`config.mk`:
```
export PLATFORM = ihp-sg13g2
export DESIGN_NAME = qspim_req_arb
export DESIGN_NICKNAME = d
export VERILOG_FILES = /design/src/rtl/qspim_req_arb.sv
export SDC_FILE = /design/constraint.sdc
export NUM_CORES = 1
export LEC_CHECK = 0
export BUFFER_PORTS_ARGS = -buffer_cell sg13g2_buf_1
export CAP_MARGIN = 10
export CORE_ASPECT_RATIO = 0.9
export CORE_UTILIZATION = 39
export CTS_BUF_LIST = sg13g2_buf_4 sg13g2_buf_8
export DETAILED_ROUTE_END_ITERATION = 10
export PLACE_DENSITY = 0.86
export REMOVE_ABC_BUFFERS = 1
export SETUP_SLACK_MARGIN = 0.1
export SLEW_MARGIN = 10
export SYNTH_ARGS = -nofsm -noshare
export SYNTH_HDL_FRONTEND = slang
export SYNTH_SLANG_ARGS = --single-unit
```
`constraint.sdc`:
```
create_clock -name mclk -period 2.45 [get_ports mclk]
set_clock_uncertainty 0.2 [all_clocks]
set_input_delay 0.49 -clock mclk [delete_from_list [all_inputs] [get_ports mclk]]
set_output_delay 0.49 -clock mclk [all_outputs]
set_load 0.05 [all_outputs]
```
`src/rtl/qspim_req_arb.sv`:
```
// qspim_req_arb: two-master arbiter in front of qspim_if's single Wishbone burst port.
// Grant is held for a whole burst; a one-cycle GAP forces s_stb_o low between grants.
module qspim_req_arb #(
    parameter int unsigned WB_WIDTH = 32,
    parameter int unsigned TMO_W    = 16
) (
    input  logic                mclk,
    input  logic                rst_n,

    input  logic                m0_stb_i,
    input  logic [WB_WIDTH-1:0] m0_adr_i,
    input  logic                m0_we_i,
    input  logic [WB_WIDTH-1:0] m0_dat_i,
    input  logic [3:0]          m0_sel_i,
    input  logic [9:0]          m0_bl_i,
    input  logic                m0_bry_i,
    output logic [WB_WIDTH-1:0] m0_dat_o,
    output logic                m0_ack_o,
    output logic                m0_lack_o,
    output logic                m0_err_o,

    input  logic                m1_stb_i,
    input  logic [WB_WIDTH-1:0] m1_adr_i,
    input  logic                m1_we_i,
    input  logic [WB_WIDTH-1:0] m1_dat_i,
    input  logic [3:0]          m1_sel_i,
    input  logic [9:0]          m1_bl_i,
    input  logic                m1_bry_i,
    output logic [WB_WIDTH-1:0] m1_dat_o,
    output logic                m1_ack_o,
    output logic                m1_lack_o,
    output logic                m1_err_o,

    output logic                s_stb_o,
    output logic [WB_WIDTH-1:0] s_adr_o,
    output logic                s_we_o,
    output logic [WB_WIDTH-1:0] s_dat_o,
    output logic [3:0]          s_sel_o,
    output logic [9:0]          s_bl_o,
    output logic                s_bry_o,
    input  logic [WB_WIDTH-1:0] s_dat_i,
    input  logic                s_ack_i,
    input  logic                s_lack_i,
    input  logic                s_err_i,

    input  logic                cfg_arb_mode,
    input  logic [TMO_W-1:0]    cfg_tmo,
    input  logic                cfg_fsm_reset,
    output logic [1:0]          arb_gnt,
    output logic [1:0]          arb_state
);

    typedef enum logic [1:0] {
        ST_IDLE = 2'b00,
        ST_BUSY = 2'b01,
        ST_GAP  = 2'b10
    } state_e;

    localparam logic [TMO_W-1:0] TMO_ONE = {{(TMO_W-1){1'b0}}, 1'b1};

    state_e             state_q, state_d;
    logic [1:0]         gnt_q, gnt_d;
    logic               last_q, last_d;     // 1 = M1 held the last completed grant
    logic [TMO_W-1:0]   wdog_q, wdog_d;

    logic               busy;
    logic               gstb;
    logic               expire;
    logic               wdog_err;
    logic               g0, g1;

    always_ff @(posedge mclk or negedge rst_n) begin
        if (!rst_n) begin
            state_q <= ST_IDLE;
            gnt_q   <= '0;
            last_q  <= 1'b1;
            wdog_q  <= '0;
        end else begin
            state_q <= state_d;
            gnt_q   <= gnt_d;
            last_q  <= last_d;
            wdog_q  <= wdog_d;
        end
    end

    always_comb begin
        busy   = (state_q == ST_BUSY);
        gstb   = gnt_q[1] ? m1_stb_i : m0_stb_i;
        expire = (cfg_tmo != '0) && (wdog_q == (cfg_tmo - TMO_ONE)) && !s_ack_i;
        g0     = busy & gnt_q[0];
        g1     = busy & gnt_q[1];
    end

    always_comb begin
        state_d  = state_q;
        gnt_d    = gnt_q;
        last_d   = last_q;
        wdog_d   = wdog_q;
        wdog_err = 1'b0;

        case (state_q)
            ST_IDLE: begin
                if (m0_stb_i || m1_stb_i) begin
                    state_d = ST_BUSY;
                    wdog_d  = '0;
                    if (m0_stb_i && m1_stb_i)
                        gnt_d = (cfg_arb_mode || last_q) ? 2'b01 : 2'b10;
                    else
                        gnt_d = m0_stb_i ? 2'b01 : 2'b10;
                end
            end
            ST_BUSY: begin
                if (s_ack_i)
                    wdog_d = '0;
                else if (wdog_q != '1)
                    wdog_d = wdog_q + TMO_ONE;

                // Exit priority: last-ack, then abort, then watchdog.
                if (s_lack_i) begin
                    last_d  = gnt_q[1];
                    state_d = ST_GAP;
                    gnt_d   = '0;
                end else if (!gstb) begin
                    state_d = ST_GAP;
                    gnt_d   = '0;
                end else if (expire) begin
                    wdog_err = 1'b1;
                    state_d  = ST_GAP;
                    gnt_d    = '0;
                end
            end
            ST_GAP: begin
                state_d = ST_IDLE;
            end
            default: begin
                state_d = ST_IDLE;
                gnt_d   = '0;
            end
        endcase

        if (cfg_fsm_reset) begin
            state_d  = ST_IDLE;
            gnt_d    = '0;
            wdog_d   = '0;
            last_d   = last_q;
            wdog_err = 1'b0;
        end
    end

    always_comb begin
        s_stb_o = 1'b0;
        s_adr_o = '0;
        s_we_o  = 1'b0;
        s_dat_o = '0;
        s_sel_o = '0;
        s_bl_o  = '0;
        s_bry_o = 1'b0;
        if (busy) begin
            s_stb_o = gstb;
            s_adr_o = gnt_q[1] ? m1_adr_i : m0_adr_i;
            s_we_o  = gnt_q[1] ? m1_we_i  : m0_we_i;
            s_dat_o = gnt_q[1] ? m1_dat_i : m0_dat_i;
            s_sel_o = gnt_q[1] ? m1_sel_i : m0_sel_i;
            s_bl_o  = gnt_q[1] ? m1_bl_i  : m0_bl_i;
            s_bry_o = gnt_q[1] ? m1_bry_i : m0_bry_i;
        end

        m0_dat_o  = g0 ? s_dat_i : '0;
        m0_ack_o  = g0 & s_ack_i;
        m0_lack_o = g0 & s_lack_i;
        m0_err_o  = g0 & (s_err_i | wdog_err);
        m1_dat_o  = g1 ? s_dat_i : '0;
        m1_ack_o  = g1 & s_ack_i;
        m1_lack_o = g1 & s_lack_i;
        m1_err_o  = g1 & (s_err_i | wdog_err);

        arb_gnt   = gnt_q;
        arb_state = state_q;
    end

endmodule

```
==> metrics.yaml <==
route:
  wire_per_inst_microns: 25.3
  wl_metal3_mm: 11.8
  route.layer.metal2.wl_mm: 12.0
  drc_errors: 0
  drt_pass1_iterations: 4
  wl_metal4_mm: 1.23
  viasPerCell: 5.32
  routed_wl_mm: 25.1
  drt-initial-drc-count: 297
  highest_layer: "Metal5"
  drtAntennaViolNets: 0
  vias: 5284
timing:
  hold_viol: 0
  max_slew.worst_pin.slew_ns: 0.388
  drv_fanout: 0
  relSlewSlack: 0.845
  tns_ns: 0
  slew_viol_final: 0
  rsz0062_at_grt: "yes"
  final.min_clock_period_ns: 2.43
  finalWorstSetupSlack_ns: 0.0231
  finalCritPeriodShare: 0.991
  setup_violations: 0
  fmax_mhz: 412
  holdWs_ns: 0.105
synthesis:
  seq_area_frac_synth: 0.167
  synth_seq_cells: 21
  synthCells: 582
  synth_area_sq_um: 6140
  ys_warn_count: 1
  ys_types: 33
  avgSynthCellArea_sq_um: 10.6
grt:
  grt_max_degree: 9
  grt_usage: 0.124
  antenna_found_initial: 0
  grt_pass1_wl_mm: 36.2
  overflow: 0
  grt_pass1_vias: 4863
die:
  fp.coreArea_sq_um: 15500
  start_util: 0.397
  die_y_microns: 154
  rows: 31
  dieArea_sq_um: 25800
  dieWidth_microns: 167
  n_tap_cell: 0
  io_pins: 372
critical_path:
  arrival_ns: 1.74
  worstPathMaxFanout: 5
  crit_required_ns: 1.76
  end_kind: "output pin"
  cp-start-kind: "input port"
  path_class: "input port to output pin"
clock_tree:
  cts_sinks: 21
  htreeDepth: 2
  clockBufferDepth: 2
  clock_latency_ns: 0.19
  clk_pin_slew_ns: 0.04
  cts_tree: "built"
  cts_root_buf: "buf_4"
  hold_buffers: 0
  cts_buffers: 5
power_and_ir_drop:
  powerDensity_nw_per_um2: 143
  ir_worst_vdd_v: 0.00213
  p_leak_nw: 430
layout:
  drive_gt1_frac: 0.0262
  final_common_cell: "buf_1"
  fin_area_sq_um: 9210
  syn2layout_area_growth_pct: 50.0
  n_fill_cell: 918
  fin_nets: 1210
  final_cell_mix: "buf_1, nand2_1, a21oi_1"
  diodes: 0
placed_design:
  detailed_place.area_sq_um: 8920
  portBuffers: 371
  routabilityCongestion: 0.695
  dpl.hpwl_mm: 22.3
  place_ws_ns: -0.00412
min_path:
  hold_class: "flop to flop"
run_status:
  status: "completed"
run:
  drv_cap: 0
==> synth_stat cells (all sizes together) <==
master | n | area [sq um]
and4 | 2 | 29.0
a221oi | 1 | 14.5
nand2 | 101 | 733
inv | 17 | 92.5
and3 | 2 | 25.4
nor2b | 8 | 72.6
nor4 | 7 | 109
nand3b | 3 | 38.1
a21oi | 94 | 858
xor2 | 6 | 87.1
o21ai | 30 | 272
dfrbpq | 21 | 1030
xnor2 | 6 | 87.1
buf | 48 | 457
a21o | 5 | 63.5
or3 | 2 | 25.4
a22oi | 5 | 54.2
nor2 | 18 | 134
nand3 | 11 | 99.8
nand2b | 85 | 771
and2 | 74 | 671
or4 | 6 | 87.1
nor3 | 11 | 99.8
nand4 | 13 | 142
or2 | 2 | 18.1
mux2 | 4 | 72.6
==> stage by stage <==
| stage | power [mW] | std cells | utilization |
|---|---|---|---|
| 6_report | 1.32 | 994 | 0.596 |
| 4_1_cts | 1.31 | 989 | 0.589 |
| 5_1_grt | 1.38 | 994 | 0.596 |
| 3_3_place_gp | 1.14 | 971 | 0.576 |
| 2_1_floorplan | 0.948 | 534 | - |
| 3_5_place_dp | 1.15 | 971 | 0.576 |
==> critical path, stage by stage <==
cell     delay, ns
buf_16        0.06
or4_1         0.27
o21ai_1       0.13
nand4_1       0.19
a21oi_1       0.12
nand3_1       0.16
o21ai_1       0.18
buf_8         0.13
==> cells by family (layout without fill, tap and decap cells) <==
kind of cell / count (synthesis) / count (layout) / synth area share
AO/OA/AOI/OAI: 135 / 135 / 0.206
XOR/XNOR: 12 / 12 / 0.0284
buffers and inverters: 65 / 477 / 0.0895
flip-flops: 21 / 21 / 0.167
multiplexers: 4 / 4 / 0.0118
AND/OR/NAND/NOR: 345 / 345 / 0.497
==> sequential cells by signal, indices dropped and copies added, names as in the netlist <==
register	cells
arb_state	2
wdog_q	16
last_q	1
arb_gnt	2
==> metal layers <==
metal / track usage / vias to the layer above
Metal1: - / 2766
Metal2: 0.297 / 2338
Metal3: 0.203 / 176
Metal4: 0.00644 / 4
Metal5: 0.00123 / -
==> final cells by class <==
| type | instances | area [sq um] | area share |
|---|---|---|---|
| Timing Repair Buffer | 452 | 3410 | 0.370 |
| Multi-Input combinational cell | 496 | 4600 | 0.499 |
| Sequential cell | 21 | 1030 | 0.112 |
| Inverter | 17 | 92.5 | 0.0100 |
| Clock buffer | 5 | 72.6 | 0.00788 |
| Clock inverter | 3 | 16.3 | 0.00177 |
==> power by group <==
group / switching [mW] / internal [mW]
registers: 0.00747 / 0.478
logic: 0.460 / 0.212
clock network: 0.0781 / 0.0789
total: 0.545 / 0.770
==> timing repair <==
item / 4_1_cts / 5_1_grt
pin swaps: 12 / 11
setup buffers: 10 / 5
endpoints found under the setup margin: 2 / 2
resized for setup: 7 / 7
==> worst paths after layout <==
| check | from | to | slack, ns | cells past startpoint |
|---|---|---|---|---|
| max | cfg_tmo[0] | m1_err_o | 0.02 | 8 |
| min | last_q | last_q | 0.11 | 2 |
| max reg2reg | wdog_q[1] | wdog_q[1] | 0.46 | 7 |
| min reg2reg | last_q | last_q | 0.11 | 2 |
| max in group asynchronous | rst_n | arb_gnt[1] | 1.34 | 2 |
| min in group asynchronous | rst_n | wdog_q[11] | 0.40 | 1 |
No activity file was read; power rests on OpenSTA's default activity.
